`config.mk`:
```
export PLATFORM = asap7
export DESIGN_NAME = acc_share_arb
export DESIGN_NICKNAME = d
export VERILOG_FILES = /design/src/rtl/acc_share_arb.sv
export SDC_FILE = /design/constraint.sdc
export NUM_CORES = 1
export LEC_CHECK = 0
export BUFFER_PORTS_ARGS = -buffer_cell BUFx2_ASAP7_75t_R
export CORE_MARGIN = 2
export CORE_UTILIZATION = 60
export CORNER = BC
export CTS_CLUSTER_DIAMETER = 50
export CTS_CLUSTER_SIZE = 24
export DETAILED_ROUTE_END_ITERATION = 16
export GPL_TIMING_DRIVEN = 0
export PLACE_DENSITY_LB_ADDON = 0.08
export SYNTH_ARGS = -nofsm -noshare
export SYNTH_HDL_FRONTEND = slang
export SYNTH_SLANG_ARGS = --single-unit
```
`constraint.sdc`:
```
# times in ps, capacitances in fF
create_clock -name clk -period 970 [get_ports clk]
set_input_delay 48.5 -clock clk [delete_from_list [all_inputs] [get_ports clk]]
set_output_delay 48.5 -clock clk [all_outputs]
set_load 10 [all_outputs]
```
`src/rtl/acc_share_arb.sv`:
```
// Round-robin arbiter that shares one signed accumulator between two burst requesters.
// Define ACC_SAT_EN to saturate the accumulator on overflow instead of wrapping.
module acc_share_arb #(
  parameter int unsigned DW      = 10,
  parameter int unsigned ACC_W   = 16,
  parameter int unsigned CW      = 4,
  parameter int unsigned MAX_LEN = 15
) (
  input  logic                    clk,
  input  logic                    rst,
  input  logic                    req0_vld,
  output logic                    req0_rdy,
  input  logic signed [DW:0]      req0_data,
  input  logic                    req0_last,
  input  logic                    req1_vld,
  output logic                    req1_rdy,
  input  logic signed [DW:0]      req1_data,
  input  logic                    req1_last,
  output logic                    res_vld,
  input  logic                    res_rdy,
  output logic signed [ACC_W-1:0] res_data,
  output logic                    res_id,
  output logic [CW-1:0]           res_len,
  output logic                    res_ovf,
  output logic                    res_trunc
);

  typedef enum logic [1:0] {StIdle, StAcc, StDone} state_e;

  localparam logic signed [ACC_W-1:0] AccMax = {1'b0, {(ACC_W-1){1'b1}}};
  localparam logic signed [ACC_W-1:0] AccMin = {1'b1, {(ACC_W-1){1'b0}}};
  localparam logic [CW-1:0]           MaxLen = CW'(MAX_LEN);

  state_e                  state;
  logic                    ptr;
  logic signed [ACC_W-1:0] acc;
  logic [CW-1:0]           cnt;
  logic                    ovf;

  logic                    grant_id;
  logic                    beat;
  logic signed [DW:0]      bdata;
  logic                    blast;
  logic [ACC_W:0]          sum_wide;
  logic                    sum_ovf;
  logic signed [ACC_W-1:0] acc_nxt;
  logic [CW-1:0]           cnt_nxt;
  logic                    hit_max;

  always_comb begin
    grant_id = (req0_vld && req1_vld) ? ptr : req1_vld;
    bdata    = res_id ? req1_data : req0_data;
    blast    = res_id ? req1_last : req0_last;
    // rdy is only ever high for the granted requester while accumulating
    beat     = (req0_vld && req0_rdy) || (req1_vld && req1_rdy);
    // One guard bit: overflow iff the two top bits of the widened sum disagree
    sum_wide = {acc[ACC_W-1], acc} + {{(ACC_W-DW){bdata[DW]}}, bdata};
    sum_ovf  = sum_wide[ACC_W] != sum_wide[ACC_W-1];
`ifdef ACC_SAT_EN
    if (sum_ovf) begin
      acc_nxt = sum_wide[ACC_W] ? AccMin : AccMax;
    end else begin
      acc_nxt = sum_wide[ACC_W-1:0];
    end
`else
    acc_nxt  = sum_wide[ACC_W-1:0];
`endif
    cnt_nxt  = cnt + CW'(1);
    hit_max  = cnt_nxt == MaxLen;
  end

  always_ff @(posedge clk) begin
    if (rst) begin
      state     <= StIdle;
      ptr       <= 1'b0;
      acc       <= '0;
      cnt       <= '0;
      ovf       <= 1'b0;
      req0_rdy  <= 1'b0;
      req1_rdy  <= 1'b0;
      res_vld   <= 1'b0;
      res_data  <= '0;
      res_id    <= 1'b0;
      res_len   <= '0;
      res_ovf   <= 1'b0;
      res_trunc <= 1'b0;
    end else begin
      unique case (state)
        StIdle: begin
          if (req0_vld || req1_vld) begin
            state     <= StAcc;
            res_id    <= grant_id;
            req0_rdy  <= !grant_id;
            req1_rdy  <= grant_id;
            acc       <= '0;
            cnt       <= '0;
            ovf       <= 1'b0;
            res_ovf   <= 1'b0;
            res_trunc <= 1'b0;
          end
        end
        StAcc: begin
          if (beat) begin
            acc <= acc_nxt;
            cnt <= cnt_nxt;
            ovf <= ovf | sum_ovf;
            if (blast || hit_max) begin
              state     <= StDone;
              req0_rdy  <= 1'b0;
              req1_rdy  <= 1'b0;
              res_vld   <= 1'b1;
              res_data  <= acc_nxt;
              res_len   <= cnt_nxt;
              res_ovf   <= ovf | sum_ovf;
              // last wins when it coincides with the length limit
              res_trunc <= !blast;
            end
          end
        end
        StDone: begin
          if (res_rdy) begin
            res_vld <= 1'b0;
            ptr     <= ~res_id;
            state   <= StIdle;
          end
        end
        default: state <= StIdle;
      endcase
    end
  end

endmodule

```
Word-level counts from Yosys, hierarchy flattened
Index checks and enable logic that the tools add are counted.
{"block": "totals", "output_inout_bits": 26, "register_bits": 50, "in_bits": 29, "elab_cells": 76}
{"block": "op_classes", "n_mux": 33, "bitwise": 2, "addsub": 2, "n_reduce_logical": 18, "n_eq_ne": 8}
{"cell": "16-bit 2-to-1 mux", "n": 2}
{"cell": "16-bit one-hot mux with 2 select lines", "n": 1}
{"cell": "16-bit by 11-bit adder with 17-bit output", "n": 1}
{"cell": "1-bit 2-to-1 mux", "n": 15}
{"cell": "1-bit one-hot mux with 2 select lines", "n": 6}
{"cell": "4-bit AND reduction", "n": 3}
{"cell": "11-bit 2-to-1 mux", "n": 1}
{"cell": "2-bit 2-to-1 mux", "n": 4}
{"cell": "4-bit 2-to-1 mux", "n": 2}
{"cell": "2-bit != test (second input constant)", "n": 4}
{"cell": "4-bit one-hot mux with 2 select lines", "n": 1}
{"cell": "2-bit one-hot mux with 3 select lines", "n": 1}
{"cell": "3-bit AND reduction", "n": 2}
{"cell": "4-bit by 1-bit adder with 4-bit output (second input constant)", "n": 1}
{"cell": "4-bit equality test (second input constant)", "n": 1}
{"cell": "2-bit AND reduction", "n": 2}
{"cell": "2-bit nonzero test", "n": 2}
{"cell": "1-bit logical AND", "n": 3}
{"cell": "1-bit logical OR", "n": 3}
{"cell": "2-bit by 1-bit equality test with 1-bit output (second input constant)", "n": 1}
{"cell": "2-bit equality test (second input constant)", "n": 1}
{"cell": "1-bit logical NOT", "n": 2}
{"cell": "2-bit logical NOT", "n": 1}
{"cell": "1-bit != test", "n": 1}
{"cell": "other kinds (2)", "n": 2}

Longest topological paths before layout
Gate-level depths: netlist of run 1.
{"block": "depth", "ltp_word": 7, "ltp_mapped": 17, "mapped_depth_nobuf": 16}

Worst setup path before layout of run 1
OpenSTA, ideal clock, no wires.
{"block": "synth_path", "path_kind": "reg2reg", "from": "register res_id", "to": "register res_ovf", "setup_time_ps": 10.1, "path_stages_with_launch": 17, "synth_period_minus_slack_ps": 437.2, "n_path_buf": 1, "path_slack_ps": 532.8, "t_arrival_ps": 427.1, "t_required_ps": 959.9, "cell_sequence": "DFFHQNx1 > BUFx6f > AND2x4 > AOI21x1 > XNOR2x2 > OR4x1 > OR5x1 > OA211x2 > OR4x1 > AO21x1 > OAI21x1 > FAx1 > XOR2x2 > AND2x2 > AO21x1 > OAI21x1 > OA211x2"}
{"block": "synth_via", "elab_chain_cells": 7, "elab_cells_between_ends": 11, "cone_classes": "add/sub (1); eq/ne (2); mux (5); bitwise (1); reduce/logical (2)"}
{"item": "start, declared", "line": "22", "source": "output logic res_id,"}
{"item": "start signal, assigned", "line": "92", "source": "res_id <= grant_id;"}
{"item": "11-bit 2-to-1 mux", "line": "52", "source": "bdata = res_id ? req1_data : req0_data;"}
{"item": "16-bit by 11-bit adder with 17-bit output", "line": "57", "source": "sum_wide = {acc[ACC_W-1], acc} + {{(ACC_W-DW){bdata[DW]}}, bdata};"}
{"item": "1-bit != test", "line": "58", "source": "sum_ovf = sum_wide[ACC_W] != sum_wide[ACC_W-1];"}
{"item": "1-bit OR", "line": "114", "source": "res_ovf <= ovf | sum_ovf;"}
{"item": "1-bit 2-to-1 mux", "line": "107", "source": "if (blast || hit_max) begin"}
{"item": "1-bit 2-to-1 mux", "line": "103", "source": "if (beat) begin"}
{"item": "1-bit one-hot mux with 2 select lines", "line": "88", "source": "unique case (state)"}
{"item": "end signal, assigned", "line": "114"}
{"item": "end, declared", "line": "24", "source": "output logic res_ovf,"}
Several ways; a longest one is shown, not always the timed one. The select of a mux whose other input is x is not followed.
A chain may end at the register's enable or synchronous reset.

Worst setup path in the final report of run 1
Same ends and word-level chain as after synthesis.

==> flow_metrics.tcl, run 1 <==
set metrics [dict create \
    peakVddDrop_v 0.00114 \
    worstHoldStart "req1_last" \
    post-route-drc-count 0 \
    critical_path_class "reg2reg" \
    numClockSinks 50 \
    grt_pass1_wl_um 1630 \
    synthArstFlopShare 0 \
    vias 3663 \
    die_y_um 13.0 \
    cts_tree "built" \
    cts_setup_buffers 0 \
    p_switching_w 0.0000656 \
    end_kind "register" \
    rr_worst_depth 16 \
    clkLatencyLatePin_ps 46 \
    route.m4.wl_um 89 \
    worst_hold_path_type "in2reg" \
    dieArea_um2 170 \
    ys_ff_latch 50 \
    worstMarginPinSlew_ps 69.5 \
    worstHoldPathCells 5 \
    num_rows 32 \
    first_pass_iters 4 \
    slew_headroom 0.783 \
    grt_max_degree 18 \
    cts.clk_slew.worst_paths_ps 42 \
    status "complete, no violations" \
    syn_avg_cell_area_um2 0.123 \
    routed_via_density 6.96 \
    cp_cell_sequence "BUFx6f > AND2x4 > AOI21x1 > XNOR2x2 > OR4x1 > OR5x1 > OA211x2 > OR4x1 > AO21x1 > OAI21x1 > FAx1 > XOR2x2 > AND2x2 > AO21x1 > OAI21x1 > OA211x2" \
    cts_buffer_depth 2 \
    grt_pass1_vias 3503 \
    path_max_fanout 10 \
    crit_family "compound AO/OA/AOI/OAI gates" \
    fin_nets 492 \
    drt_iter0_markers 60 \
    wl_per_cell_um 1.96 \
    max_stage_delay_ps 65 \
    combPwrFrac 0.333 \
    crit_buf_inv 1 \
    cp-start-kind "register" \
    fin_crit_sh 0.486 \
    grt_setup_unrepaired "no" \
    power.density_nw_per_um2 3320 \
    root_buffer "BUFx2" \
    overflow 0 \
    nFillCells 468 \
    setup_viol 0 \
    p_sw_frac 0.356 \
    syn_to_final_growth_pct 13.2 \
    io_buffers 54 \
    p_leak_nw 37.6 \
    detail-route-antenna-nets 0 \
    crit_start "res_id$_SDFFE_PP0P_" \
    p_int_w 0.000119 \
    totalWireLength_um 1030 \
    m3WireLength_um 523 \
    yosysTopAreaCellShare 0.297 \
    pre_cts_slack_ps 496 \
    io_pins 55 \
    fin_setup_tns_ps 0 \
    wirelength_m2_um 370 \
    p_seq_frac 0.456 \
    yosys_most_used_dff "DFFHQNx1" \
    synth_common_cells "DFFHQNx1 (50), INVx1 (50), AO21x1 (32)" \
    worstPathRequired_ps 1019 \
    htree_levels 2 \
    r2r-end "res_ovf$_SDFFE_PP0P_" \
    place_congestion 0.562 \
    synth.net_count 431 \
    maxSlewViolCount 0 \
    synth.yosys.seq_area_share 0.297 \
    cts-resized-gates 0 \
    cpMaxStageDelayCell "DFFHQNx1" \
    synthCells 400 \
    syn-cell-area_um2 49.1 \
    fmax_mhz 2120 \
    drive_above_1_share 0.429 \
    critPathArrivalTime_ps 520 \
    rrSetupSlack_ps 498 \
    cts_hold_buf 0 \
    cts_buffers 5 \
    finalClockSkew_ps 6.62 \
    hold_viol_final 0 \
    diodes 0 \
    p_clk_frac 0.211 \
    netlist.top_cell.by_area "DFFHQNx1" \
    groute.usage.overall 0.0737 \
    synth.distinct_cells 41 \
    fp.dieW_um 13.0 \
    hold_end "res_trunc$_SDFFE_PP0P_" \
    start_util 0.634 \
    maxCapViolCount 0 \
    min_period_ps 472 \
    worst_r2r_startpoint "res_id$_SDFFE_PP0P_" \
    synth_warnings 1 \
    core-area_um2 77.4 \
    detailed_place_hpwl_um 843 \
    synthTopCellsByArea "DFFHQNx1 (30%), XNOR2x2 (7.2%), AO21x1 (5.7%)" \
    setup_slack_ps 498 \
]
-- worst max-delay path by stage --
stage / slack (ps) / depth (start not counted) / endpoint
2_1_floorplan: 533 / 16 / res_ovf$_SDFFE_PP0P_
3_3_place_gp: 498 / 16 / res_ovf$_SDFFE_PP0P_
3_5_place_dp: 496 / 16 / res_ovf$_SDFFE_PP0P_
4_1_cts: 500 / 16 / res_ovf$_SDFFE_PP0P_
5_1_grt: 486 / 17 / res_ovf$_SDFFE_PP0P_
6_report: 498 / 16 / res_ovf$_SDFFE_PP0P_
-- routing by layer --
metal,part of all wire,vias to the layer above,global-route usage
M5,0.046,0,0.0206
M4,0.086,41,0.0230
M6,0,0,0
M3,0.51,192,0.162
M7,0,-,0
M1,-,1481,-
M2,0.36,1949,0.149
-- area by class of cell --
cell class	count	area, um^2	area share
flip-flops and latches	50	14.6	0.262
clock inverters	3	0.306	0.00551
inverters	52	2.36	0.0425
well taps	64	1.87	0.0336
clock buffers	5	0.365	0.00656
multi-input cells	277	30.5	0.548
plain buffers	21	1.69	0.0304
repair buffers	54	3.94	0.0708
-- layout by cell type (no fill, tap or decap), drive strengths merged, types with 2 or more instances in the layout --
cell type,synthesis,routed
AOI211,2,2
AO32,2,2
BUF,21,80
FA,2,2
AND2,23,23
OR2,7,7
DFFHQN,50,50
AOI21,18,18
OA211,18,18
NOR2,21,21
AND4,3,3
AO21,33,33
INV,52,55
AO221,3,3
XNOR2,25,25
XOR2,2,2
OAI21,5,5
OA21,25,25
AO22,3,3
AOI221,3,3
NAND2,25,25
OR3,17,17
MAJ,8,8
OAI22,2,2
AO33,2,2
AND3,12,12
OR4,9,9
-- kinds of logic after synthesis --
logic type                 count (synthesis)  synth area share
xor gates and xnor gates                  27            0.0890
buffers and inverters                     73            0.0825
and+or+nand+nor                          119             0.221
DFF                                       50             0.297
adders and majority gates                 10            0.0297
AOI/OAI and AO/OA                        121             0.280
-- power by group through the flow --
stage                      Clock, W  Sequential, W  Combinational, W
after floorplan                   0      0.0000867         0.0000519
after global placement            0      0.0000870         0.0000608
after detailed placement          0      0.0000870         0.0000613
after CTS                 0.0000389      0.0000841         0.0000614
after global routing      0.0000411      0.0000843         0.0000636
final                     0.0000389      0.0000841         0.0000614
-- metrics by stage --
stage	cells	total power (W)	utilization	area [um^2]	hold slack, ps
global route	526	0.000189	0.718	55.6	32.6
floorplan	400	0.000139	-	49.1	38.7
detailed placement	518	0.000148	0.709	54.9	40.0
CTS	526	0.000184	0.718	55.6	33.7
global placement	518	0.000148	0.709	54.9	39.9
finish	526	0.000184	0.718	55.6	33.5
-- state kept, by name, summed over array words and instances, names as in the netlist, 2 cells and up --
signal	cells
res_len	4
cnt	4
state	2
acc	16
res_data	16
-- tightest hold or removal path, cell delays in order --
cell and delay, ps:
BUFx2 11, AOI21x1 8, NAND2x1 6, AO221x1 16, INVx1 5
No activity file was read; power rests on OpenSTA's default activity.
==> run 2: changes to the inputs <==
--- a/config.mk
+++ b/config.mk
@@ -7,7 +7,7 @@
 export LEC_CHECK = 0
 export BUFFER_PORTS_ARGS = -buffer_cell BUFx2_ASAP7_75t_R
 export CORE_MARGIN = 2
-export CORE_UTILIZATION = 60
+export CORE_UTILIZATION = 53
 export CORNER = BC
 export CTS_CLUSTER_DIAMETER = 50
 export CTS_CLUSTER_SIZE = 24
==> constraint.sdc (replaced) <==
# times in ps, capacitances in fF
create_clock -name clk -period 380 [get_ports clk]
set_input_delay 19 -clock clk [delete_from_list [all_inputs] [get_ports clk]]
set_output_delay 19 -clock clk [all_outputs]
set_load 10 [all_outputs]
==> run 2 against run 1 <==
Net effect:
- the flow now finishes with violations (setup timing)
- die area up 9.1%
- sequential power rose to 2.5 times the previous value
- worst hold slack got worse by 31 ps
- total power grew to 2.8 times the previous value
- cell area grew 4.6%
- clock power increased to 3.2 times the previous value
- cell count is 4.9% higher
- register-to-register slack worse by 540 ps
- count of clock-buffer cells in the layout grew 2
- first-iteration DRC count rose by 35%
- global-route usage fell by 0.15 points
- routed wire length rose by 7.7%
- critical path type unchanged
- critical endpoint unchanged
- highest routed layer unchanged
==> flow_metrics.tcl, run 2 (synthesized netlist as in run 1, its figures left out) <==
set metrics [dict create \
    ff_latch_area_um2 14.6 \
    numClockSinks 50 \
    first_pass_iters 4 \
    diodes 0 \
    finish.utilization 0.644 \
    place_congestion 0.571 \
    worst_hold_path_type "in2reg" \
    route.m4.wl_um 86 \
    cp-start-kind "register" \
    power.density_nw_per_um2 8730 \
    maxSlewViolCount 0 \
    final_common_cell "BUFx2" \
    root_buffer "BUFx2" \
    nFillCells 510 \
    worstHoldPathCells 4 \
    dieArea_um2 186 \
    cts_hold_buf 0 \
    instances_no_fill 552 \
    slew_headroom 0.834 \
    grt_pass1_wl_um 1720 \
    grt_pass1_vias 3523 \
    detailed_place_hpwl_um 843 \
    critical_path_class "reg2reg" \
    min_period_ps 421 \
    num_rows 35 \
    post-route-drc-count 0 \
    cts_buffers 5 \
    cts_tree "built" \
    power.total_w 0.000507 \
    fin_nets 512 \
    io_pins 55 \
    reg_top3 "acc (16), res_data (16)" \
    cts_buffer_depth 2 \
    grt_max_degree 16 \
    vias 3741 \
    setup_slack_ps -41.0 \
    fmax_mhz 2380 \
    wl_per_cell_um 2.01 \
    clkLatencyLatePin_ps 45 \
    multi_input_area_um2 30.7 \
    syn_to_final_growth_pct 18.3 \
    p_leak_nw 40.2 \
    critPathArrivalTime_ps 463 \
    path_max_fanout 7 \
    cpMaxStageDelayCell "DFFHQNx2" \
    rr_worst_depth 16 \
    groute.usage.overall 0.0722 \
    htree_levels 2 \
    maxCapViolCount 0 \
    grt_setup_unrepaired "yes" \
    worstPathRequired_ps 422 \
    cts.clk_slew.worst_paths_ps 38 \
    die_y_um 13.6 \
    finalClockSkew_ps 6.28 \
    final_cell_mix "BUFx2 (77), INVx1 (50), DFFHQNx1 (49)" \
    m3WireLength_um 551 \
    overflow 0 \
    peakVddDrop_v 0.00335 \
    end_kind "register" \
    io_buffers 54 \
    wirelength_m2_um 433 \
    totalWireLength_um 1110 \
    worst_hold_slack_ps 2.64 \
    cp_cell_sequence "INVx4 > BUFx12f > AO21x2 > AOI221x1 > AO33x2 > OR5x1 > OA211x2 > OR4x1 > AO21x1 > OAI21x1 > FAx1 > XOR2x2 > AND2x2 > AO21x2 > OAI21x1 > OA211x2" \
    setup_viol 2 \
    drive_above_1_share 0.456 \
    status "finished, violations left" \
    placed_cells 524 \
    drt_iter0_markers 81 \
    worstMarginPinSlew_ps 53.0 \
    max_stage_delay_ps 60 \
    fin_setup_tns_ps -79.9 \
    fin_crit_sh 1.11 \
    routed_via_density 6.78 \
    start_util 0.544 \
    violations "setup timing" \
    hold_viol_final 0 \
    core-area_um2 90.3 \
    fp.dieW_um 13.6 \
    detail-route-antenna-nets 0 \
]
run 2: area by class of cell:
cell class	instances	area share
inverter	52	0.0406
clock buffer	7	0.0143
timing repair buffer	74	0.0978
multi-input combinational	277	0.528
tap	70	0.0351
sequential	50	0.251
buffer	21	0.0321
clock inverter	1	0.00125
run 2: worst paths after layout:
check                            from  slack, ps               endpoint
hold / removal               req0_vld          3  req0_rdy$_SDFFE_PP0P_
setup reg to reg  res_id$_SDFFE_PP0P_        -41   res_ovf$_SDFFE_PP0P_
setup / recovery  res_id$_SDFFE_PP0P_        -41   res_ovf$_SDFFE_PP0P_
hold reg to reg      ovf$_SDFFE_PP0P_         41       ovf$_SDFFE_PP0P_
run 2: worst max-delay path, delay by kind of cell, from the launching register on:
family / cells / cell delay, ps
AOI/OAI and AO/OA: 9 / 182
and+or+nand+nor: 3 / 66
DFF: 1 / 60
adders and majority gates: 1 / 44
buffers and inverters: 2 / 34
xor gates and xnor gates: 1 / 30
run 2: power breakdown:
part           switching [W]  leakage (nW)  internal, W
sequential        0.00000547          8.26     0.000209
combinational      0.0000915          31.2    0.0000786
clock              0.0000673         0.723    0.0000556
run 2: metal layers:
layer | up-vias | GRT usage | part of all wire
M4 | 36 | 0.0232 | 0.077
M5 | 0 | 0.0162 | 0.034
M7 | - | 0 | 0
M6 | 0 | 0 | 0
M1 | 1518 | - | -
M2 | 2037 | 0.155 | 0.39
M3 | 150 | 0.154 | 0.50
run 2: per-stage QoR:
step | cell area (um^2) | setup slack [ps]
2_1_floorplan | 49.3 | -49.0
3_3_place_gp | 55.3 | -85.7
3_5_place_dp | 55.3 | -84.9
4_1_cts | 57.9 | -38.4
5_1_grt | 58.1 | -48.7
6_report | 58.1 | -41.0
run 2: timing repair:
action,4_1_cts,5_1_grt
gates resized for setup,3,2
pin swaps,9,6
endpoints found under the setup margin,4,4
setup buffers,19,1
==> run 3: changes to the inputs <==
--- a/config.mk
+++ b/config.mk
@@ -13,7 +13,7 @@
 export CTS_CLUSTER_SIZE = 24
 export DETAILED_ROUTE_END_ITERATION = 16
 export GPL_TIMING_DRIVEN = 0
-export PLACE_DENSITY_LB_ADDON = 0.08
+export PLACE_DENSITY = 0.77
 export SYNTH_ARGS = -nofsm -noshare
 export SYNTH_HDL_FRONTEND = slang
 export SYNTH_SLANG_ARGS = --single-unit
==> run 3 against run 2 <==
Net effect:
- the flow still finishes with violations (setup timing)
- non-clock buffer count increased by 5
- worst setup slack got worse by 1.7 ps
- combinational power increased by 2%
- sequential cell count unchanged
- critical path type unchanged
- cell area increased by 0.83%
- critical endpoint unchanged
- routed wire length decreased by 0.99%
- first-iteration DRC count increased by 25%
- worst hold slack improved by 3.4 ps
- cell count increased by 0.91%
==> flow_metrics.tcl, run 3 (synthesized netlist as in run 1, its figures left out) <==
set metrics [dict create \
    num_rows 35 \
    cts_buffer_depth 2 \
    wirelength_m2_um 423 \
    maxCapViolCount 0 \
    m3WireLength_um 543 \
    detail-route-antenna-nets 0 \
    route.m4.wl_um 92 \
    rr_worst_depth 16 \
    status "finished, violations left" \
    critical_path_class "reg2reg" \
    grt_pass1_vias 3562 \
    fin_crit_sh 1.11 \
    diodes 0 \
    p_clk_frac 0.219 \
    grt_setup_unrepaired "yes" \
    worstHoldPathCells 4 \
    clkLatencyLatePin_ps 42 \
    violations "setup timing" \
    syn_to_final_growth_pct 19.3 \
    path_depth 16 \
    fmax_mhz 2370 \
    fin_setup_tns_ps -87.7 \
    hold_viol_final 0 \
    cpMaxStageDelayCell "DFFHQNx2" \
    cts_tree "built" \
    worst_hold_slack_ps 6.04 \
    htree_levels 2 \
    drive_above_1_share 0.464 \
    nFillCells 480 \
    cts_buffers 5 \
    p_seq_frac 0.431 \
    detailed_place_hpwl_um 839 \
    die_y_um 13.6 \
    numClockSinks 50 \
    first_pass_iters 2 \
    slew_headroom 0.834 \
    vias 3833 \
    grt_max_degree 15 \
    cp_cell_sequence "INVx4 > BUFx12f > AO21x2 > AOI221x1 > AO33x2 > OR5x1 > OA211x2 > OR4x1 > AO21x1 > OAI21x1 > FAx1 > XOR2x2 > AND2x2 > AO21x2 > OAI21x1 > OA211x2" \
    max_stage_delay_ps 60 \
    p_switching_w 0.000161 \
    io_buffers 54 \
    min_period_ps 423 \
    power.density_nw_per_um2 8480 \
    wl_per_cell_um 1.97 \
    p_sw_frac 0.325 \
    setup_slack_ps -42.7 \
    cts.clk_slew.worst_paths_ps 32 \
    finalClockSkew_ps 3.64 \
    end_kind "register" \
    final_common_cell "BUFx2" \
    final_cell_mix "BUFx2 (78), INVx1 (50), DFFHQNx1 (49)" \
    io_pins 55 \
    drt_iter0_markers 101 \
    place_congestion 0.562 \
    path_max_fanout 7 \
    routed_via_density 6.88 \
    worstPathRequired_ps 422 \
    dieArea_um2 186 \
    reg_top3 "acc (16), res_data (16)" \
    peakVddDrop_v 0.00274 \
    post-route-drc-count 0 \
    start_util 0.544 \
    crit_family "compound AO/OA/AOI/OAI gates" \
    cp-start-kind "register" \
    groute.usage.overall 0.0718 \
    maxSlewViolCount 0 \
    setup_viol 4 \
    totalWireLength_um 1100 \
    p_int_w 0.000336 \
    combPwrFrac 0.349 \
    fin_nets 517 \
    fp.dieW_um 13.6 \
    crit_buf_inv 2 \
    cts_hold_buf 0 \
    grt_pass1_wl_um 1730 \
    worstMarginPinSlew_ps 53.1 \
    core-area_um2 90.3 \
    overflow 0 \
    p_leak_nw 40.8 \
    critPathArrivalTime_ps 465 \
    root_buffer "BUFx2" \
    worst_hold_path_type "in2reg" \
]
==> run 3: changes by cell type in the layout (fill, tap and decap cells not counted), sizes merged <==
cell,previous run,this run
BUF,102,108
INV,53,52
==> run 3: area by class of cell <==
cell class	count	area [um^2]	area share
Multi-Input combinational cell	277	30.7	0.525
Sequential cell	50	14.6	0.249
Timing Repair Buffer	79	6.21	0.106
Inverter	52	2.36	0.0403
Tap cell	70	2.04	0.0348
Buffer	21	1.87	0.0318
Clock buffer	8	0.787	0.0134
==> run 3: power groups by stage <==
stage / logic, W / registers (W) / clock network, W
after floorplan: 0.000133 / 0.000221 / 0
after global placement: 0.000157 / 0.000222 / 0
after detailed placement: 0.000158 / 0.000222 / 0
after CTS: 0.000172 / 0.000214 / 0.000109
after global routing: 0.000180 / 0.000215 / 0.000114
final: 0.000174 / 0.000214 / 0.000109
==> run 3: worst reg2reg max path: stages (launching register included) <==
cell	delay [ps]
DFFHQNx2	60
INVx4	21
BUFx12f	17
AO21x2	21
AOI221x1	15
AO33x2	36
OR5x1	28
OA211x2	31
OR4x1	24
AO21x1	18
OAI21x1	8
FAx1	47
XOR2x2	31
AND2x2	14
AO21x2	17
OAI21x1	8
OA211x2	28
==> run 3: path summary, 6_finish.rpt <==
path / from / end / slack, ps
min reg2reg: ovf$_SDFFE_PP0P_ / ovf$_SDFFE_PP0P_ / 42
max: res_id$_SDFFE_PP0P_ / res_ovf$_SDFFE_PP0P_ / -43
max reg2reg: res_id$_SDFFE_PP0P_ / res_ovf$_SDFFE_PP0P_ / -43
min: res_rdy / state[1]$_SDFFE_PP0P_ / 6
==> run 3: through the flow <==
stage	utilization	cell area [um^2]	power [W]	worst slack, ps	cells
2_1_floorplan	-	49.3	0.000355	-49.0	400
3_3_place_gp	0.612	55.3	0.000379	-85.9	524
3_5_place_dp	0.612	55.3	0.000380	-85.6	524
4_1_cts	0.646	58.3	0.000495	-38.6	555
5_1_grt	0.649	58.6	0.000510	-52.1	557
6_report	0.649	58.6	0.000497	-42.7	557
==> run 3: what timing repair did <==
action | CTS | global route
setup endpoints to repair | 4 | 4
cloned | 0 | 0
endpoints found under the hold margin | 0 | 0
pin swaps | 17 | 10
gates resized for setup | 7 | 2
setup buffers | 23 | 3
==> run 3: layer usage <==
metal | up-vias | global-route usage | part of all wire
M7 | - | 0 | 0
M6 | 0 | 0 | 0
M5 | 0 | 0.0155 | 0.035
M4 | 34 | 0.0238 | 0.084
M3 | 172 | 0.147 | 0.49
M2 | 2097 | 0.160 | 0.38
M1 | 1530 | - | -
